`src/rtl/execute_stage_pipe.sv`:
```
// execute_stage_pipe: registered Y86 execute stage (ALU, CC register, Cnd, E->M pipeline register)
//
// Ports
//   clk, rst_n          clock (rising edge), asynchronous active-low reset
//   in_valid/in_ready   decode -> execute handshake
//   flush               squash: clears the E->M register and drops the same-cycle input
//   icode, ifun         Y86 instruction code and function
//   valA, valB, valC    operands and constant
//   dstE, dstM          destination register ids (all-ones = RNONE)
//   out_valid/out_ready execute -> memory handshake
//   out_icode, out_valE, out_valA, out_dstE, out_dstM, out_cnd, out_ins_err
//                       E->M pipeline register contents
//   cc                  {ZF,SF,OF} condition-code register
//
// Optional feature: define EXEC_MUL_EN to add mulq (OPq ifun 4), an iterative
// 1-bit/cycle shift-add multiply. Without it, ifun 4 is an illegal instruction.
module execute_stage_pipe #(
   parameter int DATA_W     = 64,
   parameter int WORD_BYTES = 8,
   parameter int REG_W      = 4
) (
   input  logic              clk,
   input  logic              rst_n,
   input  logic              in_valid,
   output logic              in_ready,
   input  logic              flush,
   input  logic [3:0]        icode,
   input  logic [3:0]        ifun,
   input  logic [DATA_W-1:0] valA,
   input  logic [DATA_W-1:0] valB,
   input  logic [DATA_W-1:0] valC,
   input  logic [REG_W-1:0]  dstE,
   input  logic [REG_W-1:0]  dstM,
   output logic              out_valid,
   input  logic              out_ready,
   output logic [3:0]        out_icode,
   output logic [DATA_W-1:0] out_valE,
   output logic [DATA_W-1:0] out_valA,
   output logic [REG_W-1:0]  out_dstE,
   output logic [REG_W-1:0]  out_dstM,
   output logic              out_cnd,
   output logic              out_ins_err,
   output logic [2:0]        cc
);
   localparam logic [REG_W-1:0]  RNONE = '1;
   localparam logic [DATA_W-1:0] STEP  = DATA_W'(WORD_BYTES);
`ifdef EXEC_MUL_EN
   localparam logic [3:0] OP_MAX = 4'h4;
`else
   localparam logic [3:0] OP_MAX = 4'h3;
`endif
   typedef enum logic [1:0] {IDLE, MUL, DONE} state_t;
   state_t state, state_nx;
   logic fire, is_op, is_cnd, illegal, cond, cnd, res_of, mul_start, mul_last;
   logic zf, sf, ovf;
   logic [1:0] op;
   logic [DATA_W-1:0] alu_a, alu_b, res;
   logic [REG_W-1:0] dst_e;
   assign {zf, sf, ovf} = cc;
   assign in_ready = (state == IDLE) && (!out_valid || out_ready) && !flush;
   assign fire     = in_valid && in_ready;
   assign is_op    = icode == 4'h6;
   assign is_cnd   = icode == 4'h2 || icode == 4'h7;
   assign illegal  = icode > 4'hB || (is_cnd && ifun > 4'h6) || (is_op && ifun > OP_MAX);
   always_comb begin
      alu_a = (icode == 4'h2 || icode == 4'h6) ? valA :
              (icode inside {4'h3, 4'h4, 4'h5}) ? valC :
              (icode == 4'h8 || icode == 4'hA) ? -STEP :
              (icode == 4'h9 || icode == 4'hB) ? STEP : '0;
      alu_b = (icode inside {4'h4, 4'h5, 4'h6, 4'h8, 4'h9, 4'hA, 4'hB}) ? valB : '0;
      op    = (is_op && ifun < 4'h4) ? ifun[1:0] : 2'd0;
      res   = op == 2'd1 ? alu_b - alu_a :
              op == 2'd2 ? alu_a & alu_b :
              op == 2'd3 ? alu_a ^ alu_b : alu_a + alu_b;
      // sub is valB - valA, so overflow is judged against valB's sign
      res_of = op == 2'd0 ? (alu_a[DATA_W-1] == alu_b[DATA_W-1]) && (res[DATA_W-1] != alu_a[DATA_W-1]) :
               op == 2'd1 ? (alu_a[DATA_W-1] != alu_b[DATA_W-1]) && (res[DATA_W-1] != alu_b[DATA_W-1]) : 1'b0;
      cond  = ifun == 4'h0 ? 1'b1 :
              ifun == 4'h1 ? (sf ^ ovf) | zf :
              ifun == 4'h2 ? sf ^ ovf :
              ifun == 4'h3 ? zf :
              ifun == 4'h4 ? !zf :
              ifun == 4'h5 ? !(sf ^ ovf) : !(sf ^ ovf) && !zf;
      cnd   = is_cnd && !illegal && cond;
      dst_e = (illegal || (icode == 4'h2 && !cnd)) ? RNONE : dstE;
   end
`ifdef EXEC_MUL_EN
   localparam int CNT_W = $clog2(DATA_W);
   logic [DATA_W-1:0] m_cand, m_plier, m_acc, m_vala;
   logic [REG_W-1:0]  m_dste, m_dstm;
   logic [CNT_W-1:0]  m_cnt;
   assign mul_start = fire && is_op && ifun == 4'h4;
   assign mul_last  = m_cnt == CNT_W'(DATA_W - 1);
   // shift-add: multiplicand moves left while the multiplier's LSB gates accumulation
   always_ff @(posedge clk or negedge rst_n) begin
      if (!rst_n) begin
         m_cand  <= '0;
         m_plier <= '0;
         m_acc   <= '0;
         m_vala  <= '0;
         m_dste  <= RNONE;
         m_dstm  <= RNONE;
         m_cnt   <= '0;
      end else if (mul_start) begin
         m_cand  <= valA;
         m_plier <= valB;
         m_acc   <= '0;
         m_vala  <= valA;
         m_dste  <= dstE;
         m_dstm  <= dstM;
         m_cnt   <= '0;
      end else if (state == MUL) begin
         m_acc   <= m_plier[0] ? m_acc + m_cand : m_acc;
         m_cand  <= m_cand << 1;
         m_plier <= m_plier >> 1;
         m_cnt   <= m_cnt + CNT_W'(1);
      end
   end
`else
   assign mul_start = 1'b0;
   assign mul_last  = 1'b0;
`endif
   always_ff @(posedge clk or negedge rst_n) begin
      if (!rst_n) state <= IDLE;
      else state <= state_nx;
   end
   always_comb begin
      state_nx = flush ? IDLE :
                 (state == IDLE && mul_start) ? MUL :
                 (state == MUL && mul_last) ? DONE :
                 (state == DONE) ? IDLE : state;
   end
   always_ff @(posedge clk or negedge rst_n) begin
      if (!rst_n) begin
         out_valid   <= 1'b0;
         out_icode   <= '0;
         out_valE    <= '0;
         out_valA    <= '0;
         out_dstE    <= RNONE;
         out_dstM    <= RNONE;
         out_cnd     <= 1'b0;
         out_ins_err <= 1'b0;
      end else if (flush) begin
         out_valid <= 1'b0;
      end else if (fire && !mul_start) begin
         out_valid   <= 1'b1;
         out_icode   <= icode;
         out_valE    <= illegal ? '0 : res;
         out_valA    <= valA;
         out_dstE    <= dst_e;
         out_dstM    <= dstM;
         out_cnd     <= cnd;
         out_ins_err <= illegal;
      end
`ifdef EXEC_MUL_EN
      else if (state == DONE) begin
         out_valid   <= 1'b1;
         out_icode   <= 4'h6;
         out_valE    <= m_acc;
         out_valA    <= m_vala;
         out_dstE    <= m_dste;
         out_dstM    <= m_dstm;
         out_cnd     <= 1'b0;
         out_ins_err <= 1'b0;
      end
`endif
      else if (out_ready) begin
         out_valid <= 1'b0;
      end
   end
   always_ff @(posedge clk or negedge rst_n) begin
      if (!rst_n) cc <= 3'b100;
      else if (fire && is_op && !illegal && !mul_start) cc <= {res == '0, res[DATA_W-1], res_of};
`ifdef EXEC_MUL_EN
      else if (state == DONE && !flush) cc <= {m_acc == '0, m_acc[DATA_W-1], 1'b0};
`endif
   end
endmodule
```
`config.mk`:
```
export PLATFORM = asap7
export DESIGN_NAME = execute_stage_pipe
export DESIGN_NICKNAME = d
export VERILOG_FILES = /design/src/rtl/execute_stage_pipe.sv
export SDC_FILE = /design/constraint.sdc
export NUM_CORES = 1
export LEC_CHECK = 0
export ABC_AREA = 1
export BUFFER_PORTS_ARGS = -buffer_cell BUFx3_ASAP7_75t_R
export CAP_MARGIN = 20
export CORE_MARGIN = 1.2
export CORE_UTILIZATION = 45
export CORNER = TC
export CTS_CLUSTER_SIZE = 10
export DETAILED_ROUTE_END_ITERATION = 16
export PLACE_DENSITY_LB_ADDON = 0.1
export SYNTH_ARGS = -nofsm -noshare
export SYNTH_HDL_FRONTEND = slang
export SYNTH_SLANG_ARGS = --single-unit
```
`constraint.sdc`:
```
# times in ps, capacitances in fF
create_clock -name clk -period 550 [get_ports clk]
set_input_delay 27.5 -clock clk [delete_from_list [all_inputs] [get_ports clk]]
set_output_delay 27.5 -clock clk [all_outputs]
set_load 1 [all_outputs]
```
==> results of run 1 <==
-- cells by family after synthesis --
family                   Yosys count  synth area share, %
AO/OA/AOI/OAI                   1236                 37.8
buffers and inverters            781                 10.9
flip-flops                       146                 15.2
adder cells (fa/ha/maj)            2               0.0920
XOR/XNOR                          61                 2.70
AND/OR/NAND/NOR                 1258                 33.3
other                              1               0.0120
-- metal layers --
layer | share of wire [%] | GRT usage (%)
M4 | 17 | 7.80
M2 | 37 | 40.1
M3 | 44 | 30.2
M5 | 2.0 | 2.42
M6 | 0.030 | 0
M7 | 0 | 0
-- placed cells by master, fill, tap and decap left out, types with 18 or more instances in the layout --
master / n
AND2x2: 196
AND3x1: 103
AO21x1: 237
AO22x1: 39
AOI21x1: 439
BUFx2: 170
BUFx3: 1216
BUFx6f: 65
DFFASRHQNx1: 146
INVx1: 650
INVx2: 20
NAND2x1: 427
NAND2x2: 57
NAND3x1: 79
NOR2x1: 324
OA21x2: 80
OAI21x1: 398
OAI22x1: 20
OR2x2: 19
OR3x1: 18
TIEHIx1: 146
XOR2x2: 54
-- final cells by class --
cell class	count	area (um2)
clock buffers	21	5.70
clock inverters	11	0.991
fillers	4965	294
inverters	674	29.9
multi-input cells	2557	269
flip-flops and latches	146	55.3
well taps	261	7.61
tie cells	146	6.39
repair buffers	1452	129
-- timing repair --
| action | in CTS | in global routing |
|---|---|---|
| setup endpoints to repair | 0 | 1 |
| gates resized for setup | 0 | 2 |
| setup buffers | 0 | 1 |
| hold buffers | 167 | 0 |
| endpoints found under the hold margin | 129 | 0 |
-- power by group --
| group | internal [W] | switching (W) |
|---|---|---|
| registers | 0.000313 | 0.0000206 |
| clock network | 0.000227 | 0.000161 |
| logic | 0.000590 | 0.000673 |
-- sequential cells by signal (all words and copies together), names as in the netlist --
signal       cells
out_valA        64
out_icode        4
out_valid        1
out_ins_err      1
out_dstE         4
cc               3
out_cnd          1
out_valE        64
out_dstM         4
-- critical path, stage by stage --
cell     delay, ps
BUFx2           16
BUFx3           26
INVx6           19
NOR2x2          18
INVx4           13
BUFx6f          25
AOI21x1         20
INVx1           18
OAI21x1         24
FAx1            43
INVx1           20
OAI21x1         14
OAI21x1         20
NAND2x1         27
NAND2x1         15
AND2x2          26
NOR2x1          15
OAI21x1         26
NAND2x1         30
AOI21x1         21
OR2x2           28
NAND2x1         15
NAND2x1         14
NAND2x1         17
NOR2x1          19
NAND3x1         23
OAI21x1         11
-- path summary, 6_finish.rpt --
kind	startpoint	end	slack, ps
max	icode[3]	cc[2]	14
min	rst_n	out_dstM[0]	4
max reg2reg	out_valid	cc[2]	131
min reg2reg	out_valE[5]	out_valE[5]	57
max in group asynchronous	rst_n	out_valE[3]	422
min in group clk	dstM[2]	out_dstM[2]	7
-- stage by stage --
| step | std cells | total power [W] | setup WS, ps | hold slack (ps) |
|---|---|---|---|---|
| floorplan | 3630 | 0.00109 | 9.00 | 0.832 |
| global placement | 5067 | 0.00156 | -41.0 | 48.7 |
| detailed placement | 5067 | 0.00157 | -43.4 | 48.7 |
| CTS | 5266 | 0.00198 | 27.3 | 1.13 |
| global route | 5268 | 0.00205 | 2.20 | 5.00 |
| finish | 5268 | 0.00198 | 14.2 | 4.30 |
==> reports/qor.yml, run 1 <==
sta:
  relSlewSlack_pct: 24.3
  finalHoldViolations: 0
  fin_skew_ps: 8.19
  fin_setup_tns_ps: 0
  clock.fmax_mhz: 1870
  finalCriticalPeriod_ps: 536
  rsz0062_at_grt: "no"
  timing.final.crit_share_pct: 97.4
  finalSetupViolCount: 0
  worst_pin_slew_ps: 242
  slew_viol_final: 0
die:
  die_w_um: 30.9
  die_h_um: 30.9
  start_util_pct: 45.7
  fp.coreArea_um2: 798
  die_area_um2: 952
  placementRows: 104
  io_pins: 360
detailed_routing:
  drt.antenna.violating_nets: 0
  drc: 0
  avgRoutedWirePerCell_um: 2.53
  wl_m2_mm: 4.99
  first_iter_violations: 518
  wirelength_mm: 13.3
  first_pass_iters: 4
  dr_wl_m3_mm: 5.83
  wl_m4_mm: 2.21
  vias: 37200
  drt-vias-per-instance: 7.05
yosys:
  yosys-top-cells-count: "653 x INVx1, 439 x AOI21x1, 428 x NAND2x1"
  synth_cell_type_count: 45
  synth.top_cell.area_share_pct: 15.2
  yosysSeqAreaShare_pct: 15.2
  async_flop_share_pct: 100
  post-synth-top-count-cell: "INVx1"
  synth_area_leaders: "DFFASRHQNx1 15%, AOI21x1 14%, OAI21x1 13%, NAND2x1 10%, INVx1 7.8%"
  syn_inst: 3485
  ys.flop_type: "DFFASRHQNx1"
  yosysTopAreaCell: "DFFASRHQNx1"
  yosysWarnings: 1
  syn_area_um2: 364
  syn-mean-instance-area_um2: 0.105
  ys_ff_latch: 146
place:
  placed_area_um2: 485
  gp_congestion: 0.658
  hpwl_mm: 11.6
  port-buffer-count: 359
cts:
  worstSkewPairLatency_ps: 86
  cts_tree: "done"
  cts_buffers: 17
  h-tree-depth: 4
  cts_num_sinks: 146
  clock_path_buffers: 2
  cts_root_buf: "BUFx8"
  cts.clk_slew.worst_paths_ps: 16
critical_path:
  crit_fanout: 14
  critPathKind: "in -> reg"
  end_kind: "register"
  critPathLaunchType: "input pin"
  reg2reg_depth: 17
  cp_data_arrival_time_ps: 607
  cp_data_required_time_ps: 621
finish:
  fin_area_um2: 504
  fin_util_pct: 63.2
  drive_gt1_share_pct: 38.7
  antenna_cells: 0
  layout.nets: 5208
  syn2layout_area_growth_pct: 38.3
global_route:
  grt_pass1_vias: 32100
  grt_max_degree: 76
  grt_overflow: 0
  track_usage_pct: 16.4
  grt_pass1_wl_mm: 19.0
min_path:
  hold_class: "in -> async"
flow_run:
  maxCapViolations: 0
run_status:
  run_status: "completed"
power_and_ir_drop:
  leakage_nw: 490
  vdd_ir_drop_max_mv: 2.93
  power_density_nw_per_um2: 3940
(Power assumes the default switching activity.)
==> run 2, diff against run 1 <==
--- a/config.mk
+++ b/config.mk
@@ -14,6 +14,7 @@
 export CTS_CLUSTER_SIZE = 10
 export DETAILED_ROUTE_END_ITERATION = 16
 export PLACE_DENSITY_LB_ADDON = 0.1
+export REMOVE_ABC_BUFFERS = 1
 export SYNTH_ARGS = -nofsm -noshare
 export SYNTH_HDL_FRONTEND = slang
 export SYNTH_SLANG_ARGS = --single-unit
==> run 2 against run 1 <==
Total power grew 2.0%. Sequential share of layout area fell by 0.13 points. Largest power group unchanged. Hold slack improved by 1.3 ps.
==> reports/qor.yml, run 2 (synthesis gave the netlist of run 1 again) <==
sta:
  timing.final.crit_share_pct: 99.9  # +2.4 points
  fin_skew_ps: 7.78  # -0.411 ps
  finalHoldViolations: 0  # unchanged
  relSlewSlack_pct: 35.0  # +11 points
  hold_slack_ps: 5.62  # +1.32 ps
  finalCriticalPeriod_ps: 549  # +13.5 ps
  fin_ws_ps: 0.727  # -13.5 ps
  clock.fmax_mhz: 1820  # -2.5%
  worst_pin_slew_ps: 208  # -34.3 ps
  slew_viol_final: 0  # unchanged
  fin_setup_tns_ps: 0  # unchanged
  finalSetupViolCount: 0  # unchanged
place:
  hpwl_mm: 11.4  # -1.9%
  placed_cells: 5066  # -0.020%
  port-buffer-count: 359  # unchanged
  dp_slack_ps: -52.1  # -8.71 ps
  gp_congestion: 0.685  # +4.0%
detailed_routing:
  avgRoutedWirePerCell_um: 2.53  # about the same
  drt-vias-per-instance: 7.01  # -0.56%
  first_pass_iters: 6  # +2
  drt.antenna.violating_nets: 0  # unchanged
  drc: 0  # unchanged
  wirelength_mm: 13.4  # +0.46%
  vias: 37100  # -0.086%
  first_iter_violations: 548  # +5.8%
die:
  die_area_um2: 952  # unchanged
  start_util_pct: 45.7  # unchanged
  die_h_um: 30.9  # unchanged
  io_pins: 360  # unchanged
  die_w_um: 30.9  # unchanged
  fp.coreArea_um2: 798  # unchanged
  placementRows: 104  # unchanged
critical_path:
  slowest_stage: "NAND2x2"
  cp_data_required_time_ps: 621  # about the same
  cp_num_buf_inv: 7  # unchanged
  crit_family: "simple AND/OR/NAND/NOR gates"
  critPathKind: "in -> reg"
  crit_fanout: 22  # +8
  end_kind: "register"
  max_stage_delay_ps: 48  # +4 ps
  critPathLaunchType: "input pin"
  cp_data_arrival_time_ps: 620  # +13 ps
power_and_ir_drop:
  p_switching_w: 0.000879  # +2.8%
  vdd_ir_drop_max_mv: 3.31  # +13%
  switching_share_pct: 43.4  # +0.35 points
  combinationalPowerShare_pct: 63.4  # -0.2 points
  leakage_nw: 499  # +1.8%
  fin_total_pwr_w: 0.00202  # +2.0%
  seq_power_share_pct: 16.5  # -0.3 points
  power_density_nw_per_um2: 3970  # +0.79%
  power.share.clock_pct: 20.2  # +0.7 points
  internal_power_w: 0.00115  # +1.4%
cts:
  cts_num_sinks: 146  # unchanged
  h-tree-depth: 4  # unchanged
  cts_tree: "done"
  clock_path_buffers: 2  # unchanged
  cts_root_buf: "BUFx8"
  cts_buffers: 17  # unchanged
  worstSkewPairLatency_ps: 86  # about the same
  cts.clk_slew.worst_paths_ps: 19  # +3 ps
global_route:
  grt_pass1_vias: 32600  # +1.5%
  grt_overflow: 0  # unchanged
  grt_max_degree: 74  # -2.6%
  track_usage_pct: 16.6  # +0.19 points
  grt_pass1_wl_mm: 19.3  # +1.4%
finish:
  biggestRegsByFlops: "out_valA: 64 flops, out_valE: 64 flops"
  final_cell_mix: "1200 x BUFx3, 643 x INVx1, 439 x AOI21x1, 411 x NAND2x1, 398 x OAI21x1"
  fill_cells: 4925  # -0.81%
  drive_gt1_share_pct: 39.7  # +0.94 points
  antenna_cells: 0  # unchanged
  syn2layout_area_growth_pct: 40.0
  fin_cells: 5293  # +0.47%
  final_common_cell: "BUFx3"
  layout.nets: 5233  # +0.48%
flow_run:
  maxCapViolations: 0  # unchanged
min_path:
  hold_class: "in -> reg"
run_status:
  run_status: "completed"
run 2: cell types whose count changed in the layout (fill, tap and decap cells not counted), sizes merged:
cell,change
BUF,+24
CKINVDC,+2
INV,-1
run 2: final timing paths:
check	slack, ps	endpoint	cells after the start	start
setup / recovery	0.7	cc[2]	27	icode[2]
hold / removal	6	out_dstM[1]	5	dstM[1]
setup reg to reg	120	out_valE[52]	7	out_valid
hold reg to reg	57	out_valE[5]	1	out_valE[5]
max in group asynchronous	386	out_dstE[1]	5	rst_n
min in group asynchronous	7	out_valA[34]	4	rst_n
run 2: tightest hold or removal path, delay by kind of cell:
family,cells,cell delay [ps]
buf+inv,3,47
simple gates,1,15
compound gates,1,17
run 2: timing repair:
action,4_1_cts,5_1_grt
resized for setup,0,38
hold buffers,180,1
setup endpoints to repair,0,3
setup buffers,0,15
endpoints found under the hold margin,125,1
run 2: power by group through the flow:
stage / clock, W / combinational, W / sequential (W)
floorplan: 0 / 0.000739 / 0.000336
global placement: 0 / 0.00123 / 0.000338
detailed placement: 0 / 0.00124 / 0.000338
CTS: 0.000410 / 0.00126 / 0.000333
global route: 0.000422 / 0.00133 / 0.000335
finish: 0.000408 / 0.00128 / 0.000333
run 2: area by class of cell:
type                       instances  area [um2]  share of cell area, %
inverter                         674        30.0                   5.89
timing repair buffer            1477         132                   26.0
sequential                       146        55.3                   10.8
tap                              261        7.61                   1.49
clock inverter                    12        1.65                  0.323
clock buffer                      20        5.73                   1.12
multi-input combinational       2557         271                   53.1
tie                              146        6.39                   1.25
run 2: per-stage QoR:
step	cell area (um2)	util, %
floorplan	361	-
global placement	486	61.0
detailed placement	486	61.0
CTS	507	63.5
global route	510	64.0
finish	510	64.0
run 2: per-layer routing:
layer	routed length [um]	share of wire [%]	global-route usage (%)	vias to the layer above
M7	0	0	0	-
M1	-	-	-	14200
M4	2070	16	6.24	328
M2	4810	36	39.5	19900
M5	355	2.7	3.06	0
M6	0	0	0	0
M3	6120	46	32.3	2744
==> run 3, diff against run 2 <==
--- a/config.mk
+++ b/config.mk
@@ -9,7 +9,7 @@
 export BUFFER_PORTS_ARGS = -buffer_cell BUFx3_ASAP7_75t_R
 export CAP_MARGIN = 20
 export CORE_MARGIN = 1.2
-export CORE_UTILIZATION = 45
+export CORE_UTILIZATION = 50
 export CORNER = TC
 export CTS_CLUSTER_SIZE = 10
 export DETAILED_ROUTE_END_ITERATION = 16
==> run 3 against run 2 <==
Critical path depth shrank 2. Largest cell class unchanged. Critical endpoint unchanged. Total power grew 0.39%. Wire length shrank 1.6%. Largest power group unchanged.
==> reports/qor.yml, run 3 (synthesis gave the netlist of run 1 again) <==
critical_path:
  cp_data_required_time_ps: 609  # -11 ps
  crit_family: "simple AND/OR/NAND/NOR gates"
  critPathKind: "in -> reg"
  critPathLaunchType: "input pin"
  worst_path_most_repeated_cell: "AOI21x1"
  max_stage_delay_ps: 41  # -7 ps
  cp_num_buf_inv: 7  # unchanged
  end_kind: "register"
  cp_data_arrival_time_ps: 605  # -15 ps
  crit_fanout: 12  # -45%
  slowest_stage: "XOR2x2"
run_status:
  run_status: "completed"
die:
  placementRows: 99  # -4.8%
  fp.coreArea_um2: 720  # -9.7%
  io_pins: 360  # unchanged
  start_util_pct: 50.6  # +4.9 points
  die_w_um: 29.4  # -4.7%
  die_area_um2: 864  # -9.2%
  die_h_um: 29.4  # -4.7%
cts:
  cts_buffers: 17  # unchanged
  worstSkewPairLatency_ps: 89  # +3 ps
  cts_tree: "done"
  cts_num_sinks: 146  # unchanged
  cts.clk_slew.worst_paths_ps: 16  # -4 ps
  cts_root_buf: "BUFx8"
  clock_path_buffers: 2  # unchanged
  h-tree-depth: 4  # unchanged
power_and_ir_drop:
  leakage_nw: 491  # -1.6%
  vdd_ir_drop_max_mv: 3.13  # -5.3%
  power_density_nw_per_um2: 4010  # +1.1%
detailed_routing:
  avgRoutedWirePerCell_um: 2.50  # -0.83%
  vias: 37200  # +0.33%
  drc: 0  # unchanged
  first_iter_violations: 521  # -4.9%
  drt-vias-per-instance: 7.09  # +1.2%
  wirelength_mm: 13.1  # -1.6%
  drt.antenna.violating_nets: 0  # unchanged
  first_pass_iters: 4  # -2
place:
  placed_area_um2: 482  # -0.80%
  port-buffer-count: 359  # unchanged
  gp_congestion: 0.687  # +0.26%
  hpwl_mm: 11.1  # -2.3%
sta:
  relSlewSlack_pct: 19.3  # -16 points
  fin_skew_ps: 12.0  # +4.24 ps
  worst_pin_slew_ps: 258  # +50.2 ps
  finalCriticalPeriod_ps: 546  # -3.34 ps
  slew_viol_final: 0  # unchanged
  timing.final.crit_share_pct: 99.3  # -0.61 points
  finalHoldViolations: 0  # unchanged
  fin_setup_tns_ps: 0  # unchanged
  finalSetupViolCount: 0  # unchanged
  clock.fmax_mhz: 1830  # +0.61%
  rsz0062_at_grt: "yes"
finish:
  fin_util_pct: 70.3  # +6.4 points
  antenna_cells: 0  # unchanged
  fin_area_um2: 507  # -0.69%
  final_cell_mix: "1167 x BUFx3, 647 x INVx1, 439 x AOI21x1, 418 x NAND2x1, 398 x OAI21x1"
  layout.nets: 5203  # -0.57%
  biggestRegsByFlops: "out_valA: 64 flops, out_valE: 64 flops"
  fill_cells: 4439  # -9.9%
  final_common_cell: "BUFx3"
  syn2layout_area_growth_pct: 39.0
  drive_gt1_share_pct: 39.1  # -0.58 points
global_route:
  grt_overflow: 0  # unchanged
  track_usage_pct: 18.0  # +1.4 points
  grt_pass1_vias: 32700  # +0.28%
  grt_max_degree: 62  # -16%
  grt_pass1_wl_mm: 19.0  # -1.5%
min_path:
  hold_class: "in -> async"
flow_run:
  maxCapViolations: 0  # unchanged
## run 3: area by class of cell
| class | count | area [um2] | share of cell area [%] |
|---|---|---|---|
| clock buffers | 19 | 5.58 | 1.10 |
| clock inverters | 13 | 2.26 | 0.446 |
| tie cells | 146 | 6.39 | 1.26 |
| flip-flops and latches | 146 | 55.3 | 10.9 |
| repair buffers | 1447 | 129 | 25.5 |
| multi-input cells | 2557 | 270 | 53.4 |
| well taps | 248 | 7.23 | 1.43 |
| inverters | 674 | 30.0 | 5.92 |
## run 3: report_power, final
part	total [W]	internal, W	switching [W]
Sequential	0.000333	0.000313	0.0000206
Clock	0.000415	0.000231	0.000184
Combinational	0.00128	0.000602	0.000682
Total	0.00203	0.00115	0.000886
## run 3: worst paths after layout
kind                             start            to  slack [ps]  depth (start not counted)
max                           icode[2]         cc[2]           4                         25
min                              rst_n  out_valA[31]         0.8                          4
max reg2reg                  out_valid         cc[2]         104                         17
min reg2reg                out_valE[5]   out_valE[5]          57                          1
max in group asynchronous        rst_n   out_dstE[2]         401                          5
min in group clk              valA[24]  out_valA[24]           2                          5
## run 3: per-layer routing
layer,global-route usage (%),up-vias,wire (um)
M1,-,14100,-
M2,41.4,19900,4450
M3,34.9,2894,6020
M4,8.17,370,2280
M5,3.62,10,392
M6,0,0,14
M7,0,-,0
## run 3: timing repair
item / CTS / global route
gates resized for setup: 0 / 34
setup buffers: 0 / 9
hold buffers: 193 / 0
endpoints found under the hold margin: 127 / 0
endpoints found under the setup margin: 0 / 2
## run 3: tightest hold or removal path, stage by stage
cell   delay, ps
BUFx2         13
BUFx2         15
BUFx2         16
BUFx4         39
## run 3: metrics by stage
step | setup slack [ps] | power (W) | hold WS, ps | instances
floorplan | -575 | 0.00107 | 0.832 | 3523
global placement | -54.3 | 0.00157 | 48.6 | 5016
detailed placement | -55.7 | 0.00157 | 48.5 | 5016
CTS | 12.6 | 0.00201 | 0.152 | 5241
global route | -0.825 | 0.00209 | 0.0292 | 5250
finish | 4.07 | 0.00203 | 0.827 | 5250
